===== src/rtl/tx_burst_ctrl.sv =====
// tx_burst_ctrl: AT86RF215 TX burst sequencer - lead zeros, stream samples, tail zeros, underrun handling.
// Latency: do_tx rises one rx_clk after tx_req is sampled; each sample lands on the edge ending its strobe.
// Backpressure: s_ready is high only for the one strobe cycle in DATA; a strobe with no s_valid is an underrun.
//
// Ports:
//   rx_clk, rst_ddr          sole clock, synchronous active-high reset
//   tx_req                   level request for a burst
//   s_valid/s_data/s_last    host sample stream {I[12:0], Q[12:0]}; s_ready accepts it
//   next_data                serializer request level; each rising edge is one strobe
//   data_i, data_q, do_tx    sample and TX enable to the DDR serializer
//   busy, burst_done         not-IDLE flag, one-cycle pulse when a tail completes
//   underrun, underrun_cnt   starved-strobe pulse, saturating starved-strobe total
//
// Build option TX_UNDERRUN_HOLD_EN: defined -> an underrun repeats the last sample,
// undefined -> an underrun sends zero. Counting and abort are the same in both builds.
module tx_burst_ctrl #(
  parameter int PRE_ZERO     = 16,
  parameter int POST_ZERO    = 16,
  parameter int UNDERRUN_MAX = 8
) (
  input  logic        rx_clk,
  input  logic        rst_ddr,
  input  logic        tx_req,
  input  logic        s_valid,
  input  logic [25:0] s_data,
  input  logic        s_last,
  output logic        s_ready,
  input  logic        next_data,
  output logic [12:0] data_i,
  output logic [12:0] data_q,
  output logic        do_tx,
  output logic        busy,
  output logic        burst_done,
  output logic        underrun,
  output logic [15:0] underrun_cnt
);

  localparam logic [7:0] PRE_L  = 8'(PRE_ZERO);
  localparam logic [7:0] POST_L = 8'(POST_ZERO);
  localparam logic [7:0] UMAX_L = 8'(UNDERRUN_MAX);

  typedef enum logic [1:0] {IDLE, LEAD, DATA, TAIL} state_t;

  state_t     state;
  logic       next_data_q;
  logic       req;
  logic       xfer;
  logic [7:0] lead_cnt;
  logic [7:0] tail_cnt;
  logic [7:0] starve_cnt;
  logic [7:0] starve_nxt;

  assign req        = next_data & ~next_data_q;
  // A dropped tx_req blocks the transfer on the strobe that exits DATA.
  assign s_ready    = ~rst_ddr & req & tx_req & (state == DATA);
  assign xfer       = s_ready & s_valid;
  assign starve_nxt = starve_cnt + 8'd1;

  always_ff @(posedge rx_clk) begin
    if (rst_ddr) begin
      state        <= IDLE;
      next_data_q  <= 1'b0;
      lead_cnt     <= '0;
      tail_cnt     <= '0;
      starve_cnt   <= '0;
      data_i       <= '0;
      data_q       <= '0;
      do_tx        <= 1'b0;
      busy         <= 1'b0;
      burst_done   <= 1'b0;
      underrun     <= 1'b0;
      underrun_cnt <= '0;
    end else begin
      next_data_q <= next_data;
      burst_done  <= 1'b0;
      underrun    <= 1'b0;

      case (state)
        IDLE: begin
          if (tx_req) begin
            state      <= LEAD;
            lead_cnt   <= PRE_L;
            starve_cnt <= '0;
            do_tx      <= 1'b1;
            busy       <= 1'b1;
          end
        end

        LEAD: begin
          if (req) begin
            lead_cnt <= lead_cnt - 8'd1;
            if (!tx_req) begin
              state    <= TAIL;
              tail_cnt <= POST_L;
            end else if (lead_cnt == 8'd1) begin
              state <= DATA;
            end
          end
        end

        DATA: begin
          if (req) begin
            if (xfer) begin
              data_i     <= s_data[25:13];
              data_q     <= s_data[12:0];
              starve_cnt <= '0;
              if (s_last) begin
                state    <= TAIL;
                tail_cnt <= POST_L;
              end
            end else if (!s_valid) begin
              // Starved strobe: counted even when tx_req has just dropped.
              underrun   <= 1'b1;
              starve_cnt <= starve_nxt;
              if (underrun_cnt != 16'hFFFF) begin
                underrun_cnt <= underrun_cnt + 16'd1;
              end
`ifdef TX_UNDERRUN_HOLD_EN
              // data_i/data_q already hold the last sample sent (zero before the first transfer).
`else
              data_i <= '0;
              data_q <= '0;
`endif
              if (!tx_req || starve_nxt == UMAX_L) begin
                state    <= TAIL;
                tail_cnt <= POST_L;
              end
            end else begin
              // Sample offered but tx_req dropped: leave it in the stream, send zero.
              data_i   <= '0;
              data_q   <= '0;
              state    <= TAIL;
              tail_cnt <= POST_L;
            end
          end
        end

        TAIL: begin
          if (req) begin
            data_i   <= '0;
            data_q   <= '0;
            tail_cnt <= tail_cnt - 8'd1;
            if (tail_cnt == 8'd1) begin
              state      <= IDLE;
              do_tx      <= 1'b0;
              busy       <= 1'b0;
              burst_done <= 1'b1;
            end
          end
        end

        default: state <= IDLE;
      endcase
    end
  end

endmodule

===== config.mk =====
export PLATFORM = ihp-sg13g2
export DESIGN_NAME = tx_burst_ctrl
export DESIGN_NICKNAME = d
export VERILOG_FILES = /design/src/rtl/tx_burst_ctrl.sv
export SDC_FILE = /design/constraint.sdc
export NUM_CORES = 1
export LEC_CHECK = 0
export ABC_AREA = 1
export ABC_CLOCK_PERIOD_IN_PS = 2100
export BUFFER_PORTS_ARGS = -buffer_cell sg13g2_buf_2
export CAP_MARGIN = 40
export CELL_PAD_IN_SITES_DETAIL_PLACEMENT = 1
export CELL_PAD_IN_SITES_GLOBAL_PLACEMENT = 2
export CORE_UTILIZATION = 30
export CTS_CLUSTER_SIZE = 6
export DETAILED_ROUTE_END_ITERATION = 10
export HOLD_SLACK_MARGIN = 0.12
export PLACE_DENSITY = 0.76
export SYNTH_ARGS = -nofsm -noshare
export SYNTH_HDL_FRONTEND = slang
export SYNTH_SLANG_ARGS = --single-unit

===== constraint.sdc =====
create_clock -name rx_clk -period 2.1 [get_ports rx_clk]
set_input_delay 0.105 -clock rx_clk [delete_from_list [all_inputs] [get_ports rx_clk]]
set_output_delay 0.105 -clock rx_clk [all_outputs]
set_load 0.005 [all_outputs]

# After elaboration in Yosys (flattened, before gate mapping)
# Index checks and enable logic that the tools add are counted.
# Widths: inputs -> output; s select.
totals:
  mem_bits_ro: 0
  mem_bits_rw: 0
  latchBits: 0
  n_memories: 0
  regBits: 72
classes:
  multipliers: 0
  add_sub_neg: 4
  n_shift: 0
  n_eq_ne: 17
  div_mod_pow: 0
  mux: 42
  reduce_logical: 17
  magnitude_cmp: 0
  n_bitwise: 12
op_table:
  columns: ["cell", "n"]
  rows:
  - ["$mux 8", 14]
  - ["$mux 13", 5]
  - ["$pmux 13 s2", 2]
  - ["$pmux 8 s2", 2]
  - ["$pmux 8 s3", 1]
  - ["$mux 2", 11]
  - ["$add 16x1->16 const B", 1]
  - ["$eq 8x1->1 const B", 2]
  - ["$ne 16x16->1 const B", 1]
  - ["$sub 8x1->8 const B", 2]
  - ["$ne 2x2->1 const B", 6]
  - ["$ne 3x3->1 const B", 3]
  - ["$add 8x1->8 const B", 1]
  - ["$eq 8x4->1 const B", 1]
  - ["$pmux 2 s4", 1]
  - ["$reduce_and 4->1", 2]
  - ["$reduce_and 8->1", 1]
  - ["$reduce_bool 2->1", 4]
  - ["$not 1->1", 7]
  - ["$reduce_and 7->1", 1]
  - ["$reduce_and 3->1", 2]
  - ["$and 1x1->1", 5]
  - ["$mux 1", 5]
  - ["$reduce_and 5->1", 1]
  - ["other kinds (10)", 11]

# Logic depth before layout (Yosys ltp)
# Gate-level depths: netlist of run 1.
logic_depth:
  word_depth: 9
  depth_mapped: 15
  mapped_depth_nobuf: 15

# Worst setup path before layout of run 1
# OpenSTA, ideal clock, no wires.
synth_path:
  path_type: "reg-to-reg"
  startpoint: "register underrun_cnt[1]"
  endpoint: "register underrun_cnt[10]"
  setup_ns: 0.124
  stages_incl_launch_ff: 12
  period_less_slack_ns: 1.647
  t_required_ns: 1.976
  path_slack_ns: 0.453
  arrival_time_ns: 1.522
  cell_sequence: "dfrbpq_1 nand2_2 nor3_2 nand4_1 nor3_2 nand4_1 nor3_2 nand3_1 buf_4 nand2_2 nand2_1 a21oi_2"
synth_via:
  elab_chain_cells: 2
  elab_cells_between_ends: 3
  cone_classes: "add/sub (1); eq/ne (1); reduce/logical (1)"
synth_lines:
  columns: ["element", "line_no", "source"]
  rows:
  - ["from (decl)", "35", "output logic [15:0] underrun_cnt"]
  - ["from (signal assigned)", "116", "underrun_cnt <= underrun_cnt + 16'd1;"]
  - ["parallel branches: the longest is 2 deep, another holds $add 16x1->16", null, null]
# Several ways; the timed one is not identified.
# A chain may end at the register's enable or synchronous reset.

# Final worst setup path of run 1
layout_path:
  startpoint: "register underrun_cnt[1]"
  endpoint: "register underrun_cnt[4]"
# The elaborated chain is that of the path after synthesis.

==> flow_metrics.py, run 1 <==
metrics = {
    "logic_synthesis": {
        "ys_warn_count": 1,
        "synth_cells": 430,
        "syn_area_um2": 6540,
        "synth_ff_type": "dfrbpq_1",
        "synth_seq_cells": 72,
        "synth-seq-area-share_pct": 54.0,
        "synth.avg_cell_area_um2": 15.2,
        "ys_types": 28,
    },
    "timing": {
        "timing.hold.ws_ns": 0.150,
        "setup_viol": 0,
        "finalCritPeriodShare_pct": 89.9,
        "tightest_slew_ns": 0.302,
        "fmax_ghz": 0.530,
        "finClkSkew_ns": 0.00405,
        "final_hold_viol_count": 0,
        "fanout_violations": 1,
        "slew-limit-headroom_pct": 88.0,
        "slew_violations": 0,
        "fin_crit_ns": 1.89,
    },
    "setup_path": {
        "r2r-end": "underrun_cnt[4]$_SDFFE_PP0P_",
        "crit_type": "flip-flop to flip-flop",
        "crit_fanout": 8,
        "r2r_cells": 13,
        "critPathLaunchType": "flip-flop",
        "arrival_ns": 2.06,
        "endpoint_kind": "flip-flop",
        "critPathRequiredTime_ns": 2.27,
        "r2r_start": "underrun_cnt[1]$_SDFFE_PP0P_",
        "reg2reg_setup_slack_ns": 0.21,
    },
    "clock_tree": {
        "cts_buffers": 17,
        "postCtsResizedCells": 0,
        "clock-sinks": 72,
        "cts_tree": "done",
        "cts.clk_slew.worst_paths_ns": 0.03,
        "cts_max_level": 4,
        "clockBufferDepth": 2,
        "clockRootBuffer": "buf_8",
        "worstSkewPairLatency_ns": 0.29,
    },
    "floorplan": {
        "fp-row-count": 38,
        "start_util_pct": 31.0,
        "die_w_um": 183,
        "die_y_um": 183,
        "die_area_um2": 33300,
        "ios": 79,
        "core_um2": 21100,
        "tap_cells": 0,
    },
    "layout": {
        "final_util_pct": 43.1,
        "final_common_cell": "nand2_1",
        "diodes": 0,
        "multi_input_area_um2": 2630,
        "area_growth_syn_to_layout_pct": 39.0,
        "nets": 670,
        "fill_cells": 1513,
        "regArea_um2": 3530,
        "drive_above_1_share_pct": 17.9,
        "fin_cells": 644,
        "final_cell_mix": "105 x nand2_1, 79 x buf_2, 72 x dfrbpq_1, 72 x tiehi, 60 x a21oi_1",
    },
    "routing": {
        "drc": 0,
        "detail-route-antenna-nets": 0,
        "routedWlPerCell_um": 22.0,
        "totalWireLength_mm": 14.1,
        "via_per_inst": 5.01,
        "vias": 3227,
        "wl_metal2_mm": 8.39,
        "route.metal4.wl_um": 242,
        "drt_pass1_iterations": 4,
        "drtIter0Drc": 88,
        "wl_metal3_mm": 5.51,
    },
    "placed_design": {
        "gp_congestion": 0.511,
        "dp_cells": 587,
        "dp_hpwl_mm": 10.8,
        "port_buffers": 78,
    },
    "global_route": {
        "grt_pass1_wl_mm": 22.8,
        "track_usage_pct": 5.95,
        "overflow": 0,
        "antenna_found_initial": 0,
        "grt_pass1_vias": 3529,
        "grt_max_degree": 17,
    },
    "pwr": {
        "power_density_nw_per_um2": 480,
        "p_total_uw": 4360,
        "leakage_uw": 0.741,
        "peakVddDrop_v": 0.00282,
    },
    "job": {
        "max_cap_violations": 0,
    },
    "status": {
        "status": "complete, but fails checks",
        "failed_checks": "max-fanout violations",
    },
    "min_path": {
        "whs_endpoint": "state[0]$_SDFFE_PP0P_",
        "hp-class": "input pin to flip-flop",
        "min_path_cells": 4,
        "worst_hold_startpoint": "tx_req",
    },
}
==> how the worst max path moves through the flow <==
stage | cells after the start | to | from
2_1_floorplan | 11 | underrun_cnt[10]$_SDFFE_PP0P_ | underrun_cnt[1]$_SDFFE_PP0P_
3_3_place_gp | 12 | underrun_cnt[4]$_SDFFE_PP0P_ | underrun_cnt[1]$_SDFFE_PP0P_
3_5_place_dp | 12 | underrun_cnt[3]$_SDFFE_PP0P_ | underrun_cnt[1]$_SDFFE_PP0P_
4_1_cts | 12 | underrun_cnt[1]$_SDFFE_PP0P_ | underrun_cnt[1]$_SDFFE_PP0P_
5_1_grt | 13 | underrun_cnt[3]$_SDFFE_PP0P_ | underrun_cnt[1]$_SDFFE_PP0P_
6_report | 13 | underrun_cnt[4]$_SDFFE_PP0P_ | underrun_cnt[1]$_SDFFE_PP0P_
==> worst max-delay path, cell delays in order (launching register included) <==
cell	delay, ns
dfrbpq_1	0.23
nand2_2	0.10
nor3_2	0.15
nand4_1	0.15
buf_2	0.11
nor3_2	0.08
nand4_1	0.18
nor3_2	0.14
nand3_1	0.14
buf_1	0.17
buf_1	0.15
nand3_1	0.06
nand2_1	0.05
nor2_1	0.05
==> synthesized netlist by cell type (2+ instances only) <==
library cell,n,area [um^2]
nand3b_1,3,38.1
nor3_1,10,90.7
xnor2_1,12,174
buf_1,13,94.3
a21o_1,3,38.1
dfrbpq_1,72,3530
nor2b_1,3,27.2
nand2_1,105,762
inv_1,40,218
o21ai_1,11,99.8
nand4_1,3,32.7
nor2_2,10,109
nand2_2,2,21.8
nand3_1,20,181
nor2_1,39,283
nor4_1,3,32.7
nand2b_1,4,36.3
a21oi_2,2,29.0
a21oi_1,60,544
nor3_2,3,49.0
a22oi_1,5,54.2
==> what timing repair did <==
action | 4_1_cts | 5_1_grt
endpoints found under the setup margin | 0 | 6
hold buffers | 29 | 0
setup buffers | 0 | 3
endpoints found under the hold margin | 28 | 0
==> power breakdown <==
part / total, uW / switching (uW) / internal (uW)
registers: 2120 / 72.9 / 2050
logic: 612 / 372 / 240
clock network: 1630 / 476 / 1150
==> metrics by stage <==
stage / cell area [um^2] / setup WS [ns] / setup TNS (ns)
global route: 9080 / -0.0000320 / -0.0000320
floorplan: 7050 / 0.453 / 0
CTS: 9060 / 0.0958 / 0
finish: 9080 / 0.213 / 0
global placement: 7790 / 0.232 / 0
detailed placement: 7790 / 0.112 / 0
==> cell type report <==
class | count | area share, %
Sequential cell | 72 | 38.8
Clock inverter | 8 | 0.479
Multi-Input combinational cell | 300 | 28.9
Inverter | 42 | 2.68
Clock buffer | 17 | 8.25
Tie cell | 72 | 5.75
Timing Repair Buffer | 133 | 15.1
==> cell families after synthesis <==
logic type                after synthesis  synth area share (%)
other                                   1                 0.111
buffers and inverters                  57                  5.75
AOI/OAI and AO/OA                      81                  11.7
and+or+nand+nor                       206                  25.6
DFF                                    72                  54.0
xor gates and xnor gates               13                  2.89
==> routing by layer <==
metal	vias to the layer above	GRT usage, %	share of wire, %
Metal4	0	0	1.7
Metal3	29	8.63	39
Metal1	1803	-	-
Metal5	-	0	0
Metal2	1395	16.0	59
==> flip-flops by register name (all words and copies together) (netlist names) <==
name	cells
tail_cnt	8
underrun_cnt	16
data_q	13
next_data_q	1
starve_cnt	8
underrun	1
data_i	13
burst_done	1
busy	1
lead_cnt	8
state	2
Note: power is estimated with default switching activity, not from simulation.
==> run 2: changes to the inputs <==
--- a/config.mk
+++ b/config.mk
@@ -11,7 +11,9 @@
 export CAP_MARGIN = 40
 export CELL_PAD_IN_SITES_DETAIL_PLACEMENT = 1
 export CELL_PAD_IN_SITES_GLOBAL_PLACEMENT = 2
+export CORE_MARGIN = 17
 export CORE_UTILIZATION = 30
+export CTS_BUF_LIST = sg13g2_buf_2 sg13g2_buf_4 sg13g2_buf_8
 export CTS_CLUSTER_SIZE = 6
 export DETAILED_ROUTE_END_ITERATION = 10
 export HOLD_SLACK_MARGIN = 0.12
==> run 2 against run 1 <==
The run still ends with max-fanout violations unresolved. Sequential share of layout area increased by 1.6 points. Cell count unchanged. Via count increased by 0.71%. Utilization decreased by 1.7 points. Final area decreased by 3.9%. Die area decreased by 1.1%. Routed wire length increased by 1.6%. Clock skew about the same. Critical path type is now input pin to flip-flop. Non-clock buffer count unchanged. Largest power group unchanged. Global-route usage increased by 0.24 points. Critical endpoint is now starve_cnt[3]$_SDFFE_PP0P_. First-iteration DRC count increased by 32%. Register-to-register slack improved by 0.05 ns.
==> flow_metrics.py, run 2 (same netlist as run 1, synthesis figures left out) <==
metrics = {
    "global_route": {
        "grt_pass1_vias": 3627,
        "track_usage_pct": 6.19,
        "grt_pass1_wl_mm": 23.4,
        "antenna_found_initial": 0,
        "overflow": 0,
        "grt_max_degree": 17,
    },
    "floorplan": {
        "start_util_pct": 31.0,
        "ios": 79,
        "fp-row-count": 38,
        "die_y_um": 182,
        "core_um2": 21100,
        "die_w_um": 182,
        "die_area_um2": 33000,
        "tap_cells": 0,
    },
    "timing": {
        "setup_viol": 0,
        "rsz0062_at_grt": "false",
        "slew_violations": 0,
        "worst_slack_ns": 0.250,
        "finClkSkew_ns": 0.00403,
        "final_hold_viol_count": 0,
        "tightest_slew_ns": 0.267,
        "fanout_violations": 1,
        "fmax_ghz": 0.540,
        "fin_crit_ns": 1.85,
        "slew-limit-headroom_pct": 89.4,
        "finalCritPeriodShare_pct": 88.1,
        "fin_setup_tns_ns": 0,
    },
    "setup_path": {
        "r2r_start": "underrun_cnt[1]$_SDFFE_PP0P_",
        "cp_slowest_cell": "dlygate4sd3_1",
        "crit_type": "input pin to flip-flop",
        "crit_fanout": 6,
        "critPathRequiredTime_ns": 2.21,
        "r2r_cells": 13,
        "critPathLaunchType": "input pin",
        "reg2reg_setup_slack_ns": 0.26,
        "worstPathCellList": "dlygate4sd3_1, buf_2, inv_1, nor2_1, nand2_1, nor2_1, inv_1, nor2_1, nand2_1, nand2_1, inv_1, a22oi_1, inv_2, a21oi_1, inv_1, a22oi_1, nor2_1",
        "arrival_ns": 1.96,
        "r2r-end": "underrun_cnt[8]$_SDFFE_PP0P_",
        "critPathMaxStageDelay_ns": 0.35,
        "endpoint_kind": "flip-flop",
    },
    "status": {
        "status": "complete, but fails checks",
        "failed_checks": "max-fanout violations",
    },
    "pwr": {
        "leakage_uw": 0.753,
        "power_density_nw_per_um2": 428,
        "peakVddDrop_v": 0.0143,
    },
    "clock_tree": {
        "cts_buffers": 17,
        "cts.clk_slew.worst_paths_ns": 0.03,
        "cts_tree": "done",
        "cts_max_level": 4,
        "worstSkewPairLatency_ns": 0.23,
        "clock-sinks": 72,
        "clockRootBuffer": "buf_8",
        "clockBufferDepth": 2,
    },
    "layout": {
        "top_regs": "underrun_cnt x16, data_i x13, data_q x13",
        "final_common_cell": "nand2_1",
        "final_util_pct": 41.4,
        "largest_reg_flops": 16,
        "nets": 670,
        "final_cell_mix": "105 x nand2_1, 79 x buf_2, 72 x dfrbpq_1, 72 x tiehi, 60 x a21oi_1",
        "top_register": "underrun_cnt",
        "area_growth_syn_to_layout_pct": 33.6,
        "diodes": 0,
        "drive_above_1_share_pct": 18.2,
        "fill_cells": 1545,
    },
    "job": {
        "max_cap_violations": 0,
    },
    "routing": {
        "via_per_inst": 5.05,
        "drc": 0,
        "detail-route-antenna-nets": 0,
        "routedWlPerCell_um": 22.3,
        "vias": 3250,
        "drt_pass1_iterations": 4,
        "totalWireLength_mm": 14.4,
        "drtIter0Drc": 116,
    },
    "min_path": {
        "whs_endpoint": "underrun$_SDFF_PP0_",
        "hp-class": "input pin to flip-flop",
        "min_path_cells": 4,
        "worst_hold_startpoint": "rst_ddr",
    },
    "placed_design": {
        "preCtsSetupSlack_ns": 0.108,
        "dp_hpwl_mm": 11.0,
        "port_buffers": 78,
        "gp_congestion": 0.483,
    },
}
run 2: cell count changes in the layout (fill, tap and decap cells not counted):
cell / before / now
buf_16: 16 / 0
buf_8: 1 / 17
buf_1: 25 / 26
dlygate4sd3_1: 29 / 28
inv_1: 48 / 47
inv_2: 1 / 2
nor2_1: 39 / 38
nor2_2: 10 / 11
run 2: layout make-up:
type,count,area (um^2),share of cell area (%)
multi-input cells,300,2630,30.1
repair buffers,133,1360,15.6
clock inverters,8,43.5,0.499
flip-flops and latches,72,3530,40.4
inverters,42,245,2.80
clock buffers,17,401,4.59
tie cells,72,523,5.98
run 2: what timing repair did:
| action | CTS | global route |
|---|---|---|
| hold endpoints to repair | 28 | 0 |
| resized for setup | 0 | 2 |
| hold buffers | 28 | 0 |
| setup endpoints to repair | 0 | 16 |
| setup buffers | 0 | 5 |
run 2: worst max-delay path by stage:
stage,startpoint,to,cells after the start
6_report,next_data,starve_cnt[3]$_SDFFE_PP0P_,17
5_1_grt,underrun_cnt[1]$_SDFFE_PP0P_,underrun_cnt[8]$_SDFFE_PP0P_,13
4_1_cts,next_data,starve_cnt[3]$_SDFFE_PP0P_,17
3_5_place_dp,state[1]$_SDFFE_PP0P_,starve_cnt[3]$_SDFFE_PP0P_,15
3_3_place_gp,state[1]$_SDFFE_PP0P_,starve_cnt[7]$_SDFFE_PP0P_,15
2_1_floorplan,underrun_cnt[1]$_SDFFE_PP0P_,underrun_cnt[10]$_SDFFE_PP0P_,11
run 2: through the flow:
step           hold slack (ns)  instance area [um^2]  cells  power [uW]
3_5_place_dp             0.275                  7790    586        2730
6_report                 0.163                  8730    644        3740
4_1_cts                  0.161                  8690    639        3770
3_3_place_gp             0.271                  7790    586        2710
2_1_floorplan            0.168                  7050    501        2540
5_1_grt                  0.178                  8730    644        3940
run 2: per-layer routing:
layer	vias up	global-route usage (%)	wire length (um)
Metal2	1425	17.0	8930
Metal4	0	0.0136	120
Metal1	1805	-	-
Metal3	20	8.70	5320
Metal5	-	0	0
run 2: where the power goes:
group          internal, uW  switching [uW]
logic                   243             379
registers              2050            75.9
clock network           600             392
run 2: worst max-delay path: cells and delay by family:
family                 cells  cell delay, ns
buffers and inverters      7            0.78
AND/OR/NAND/NOR            7            0.67
AO/OA/AOI/OAI              3            0.39
==> run 3: changes to the inputs <==
--- a/config.mk
+++ b/config.mk
@@ -11,6 +11,7 @@
 export CAP_MARGIN = 40
 export CELL_PAD_IN_SITES_DETAIL_PLACEMENT = 1
 export CELL_PAD_IN_SITES_GLOBAL_PLACEMENT = 2
+export CORE_ASPECT_RATIO = 0.8
 export CORE_MARGIN = 17
 export CORE_UTILIZATION = 30
 export CTS_BUF_LIST = sg13g2_buf_2 sg13g2_buf_4 sg13g2_buf_8
==> run 3 against run 2 <==
The run still ends with max-fanout violations unresolved. Hold slack better by 0.055 ns. Register-to-register slack worse by 0.099 ns. Clock power is 2% lower. Die area is 0.19% higher. Critical path type is now flip-flop to flip-flop. Critical endpoint is now underrun_cnt[5]$_SDFFE_PP0P_.
==> flow_metrics.py, run 3 (same netlist as run 1, synthesis figures left out) <==
metrics = {
    "setup_path": {
        "arrival_ns": 2.05,
        "crit_type": "flip-flop to flip-flop",
        "r2r-end": "underrun_cnt[5]$_SDFFE_PP0P_",
        "critPathRequiredTime_ns": 2.21,
        "endpoint_kind": "flip-flop",
        "critPathLaunchType": "flip-flop",
        "r2r_cells": 13,
        "reg2reg_setup_slack_ns": 0.16,
        "r2r_start": "underrun_cnt[1]$_SDFFE_PP0P_",
        "crit_fanout": 7,
        "cp-startpoint": "underrun_cnt[1]$_SDFFE_PP0P_",
    },
    "global_route": {
        "overflow": 0,
        "track_usage_pct": 6.01,
        "antenna_found_initial": 0,
        "grt_pass1_wl_mm": 23.1,
        "grt_pass1_vias": 3581,
        "grt_max_degree": 17,
    },
    "timing": {
        "finClkSkew_ns": 0.00375,
        "fin_crit_ns": 1.94,
        "tightest_slew_ns": 0.290,
        "fmax_ghz": 0.516,
        "slew_violations": 0,
        "finalCritPeriodShare_pct": 92.3,
        "fanout_violations": 1,
        "fin_setup_tns_ns": 0,
        "final_hold_viol_count": 0,
        "setup_viol": 0,
        "slew-limit-headroom_pct": 88.4,
    },
    "clock_tree": {
        "worstSkewPairLatency_ns": 0.22,
        "clock-sinks": 72,
        "cts_buffers": 17,
        "clockRootBuffer": "buf_8",
        "cts_max_level": 4,
        "cts_tree": "done",
        "clockBufferDepth": 2,
        "cts.clk_slew.worst_paths_ns": 0.03,
    },
    "job": {
        "max_cap_violations": 0,
    },
    "placed_design": {
        "port_buffers": 78,
        "gp_congestion": 0.481,
        "dp_hpwl_mm": 10.9,
    },
    "min_path": {
        "whs_endpoint": "state[0]$_SDFFE_PP0P_",
        "hp-class": "input pin to flip-flop",
        "min_path_cells": 4,
        "worst_hold_startpoint": "tx_req",
    },
    "routing": {
        "totalWireLength_mm": 14.4,
        "drc": 0,
        "vias": 3244,
        "routedWlPerCell_um": 22.2,
        "drtIter0Drc": 119,
        "drt_pass1_iterations": 4,
        "via_per_inst": 5.00,
        "route.metal4.wl_um": 160,
        "detail-route-antenna-nets": 0,
        "wl_metal2_mm": 8.61,
        "wl_metal3_mm": 5.62,
    },
    "pwr": {
        "leakage_uw": 0.750,
        "peakVddDrop_v": 0.0214,
        "power_density_nw_per_um2": 424,
    },
    "floorplan": {
        "die_w_um": 199,
        "ios": 79,
        "fp-row-count": 34,
        "die_y_um": 166,
        "die_area_um2": 33000,
        "tap_cells": 0,
        "start_util_pct": 30.9,
        "core_um2": 21200,
    },
    "status": {
        "status": "complete, but fails checks",
        "failed_checks": "max-fanout violations",
    },
    "layout": {
        "final_util_pct": 41.5,
        "top_regs": "underrun_cnt x16, data_i x13, data_q x13",
        "final_common_cell": "nand2_1",
        "area_growth_syn_to_layout_pct": 34.2,
        "nets": 675,
        "top_register": "underrun_cnt",
        "largest_reg_flops": 16,
        "fill_cells": 1566,
        "drive_above_1_share_pct": 17.9,
        "diodes": 0,
        "final_cell_mix": "105 x nand2_1, 80 x buf_2, 72 x dfrbpq_1, 72 x tiehi, 60 x a21oi_1",
    },
}
run 3: what timing repair did:
item / CTS / global route
setup endpoints to repair: 0 / 11
resized for setup: 0 / 2
hold buffers: 29 / 0
setup buffers: 0 / 5
hold endpoints to repair: 30 / 0
run 3: power by group:
group | total (uW) | internal, uW | switching (uW)
Clock | 977 | 599 | 377
Combinational | 620 | 243 | 376
Sequential | 2120 | 2050 | 73.9
Total | 3720 | 2890 | 827
run 3: metrics by stage:
step / power (uW) / hold slack (ns) / cell area, um^2 / instances / worst slack [ns]
floorplan: 2540 / 0.168 / 7050 / 501 / 0.453
global placement: 2710 / 0.274 / 7820 / 590 / 0.238
detailed placement: 2730 / 0.276 / 7820 / 590 / 0.0656
CTS: 3760 / 0.215 / 8730 / 644 / 0.0427
global route: 3920 / 0.256 / 8770 / 649 / -0.0357
finish: 3720 / 0.218 / 8770 / 649 / 0.161
run 3: layout make-up:
class / instances / area [um^2] / share of cell area (%)
flip-flops and latches: 72 / 3530 / 40.2
repair buffers: 138 / 1410 / 16.1
tie cells: 72 / 523 / 5.96
clock buffers: 17 / 401 / 4.57
clock inverters: 8 / 43.5 / 0.496
inverters: 42 / 243 / 2.77
multi-input cells: 300 / 2630 / 29.9
run 3: worst max-delay path by stage:
stage | to
final | underrun_cnt[5]$_SDFFE_PP0P_
after global routing | underrun_cnt[9]$_SDFFE_PP0P_
after CTS | underrun_cnt[9]$_SDFFE_PP0P_
after detailed placement | underrun_cnt[9]$_SDFFE_PP0P_
after global placement | underrun_cnt[9]$_SDFFE_PP0P_
after floorplan | underrun_cnt[10]$_SDFFE_PP0P_
run 3: layer usage:
| layer | part of all wire [%] | up-vias | GRT usage (%) |
|---|---|---|---|
| Metal1 | - | 1810 | - |
| Metal2 | 60 | 1413 | 15.4 |
| Metal3 | 39 | 21 | 9.21 |
| Metal4 | 1.1 | 0 | 0.0262 |
| Metal5 | 0 | - | 0 |
run 3: critical path, stage by stage (launching register included):
cell	delay [ns]
dfrbpq_1	0.24
nand2_2	0.10
nor3_2	0.15
nand4_1	0.17
nor3_2	0.12
nand4_1	0.21
nor3_2	0.15
nand3_1	0.15
buf_1	0.11
nand2_2	0.11
inv_8	0.05
buf_1	0.14
nor2_2	0.07
nor2_1	0.05
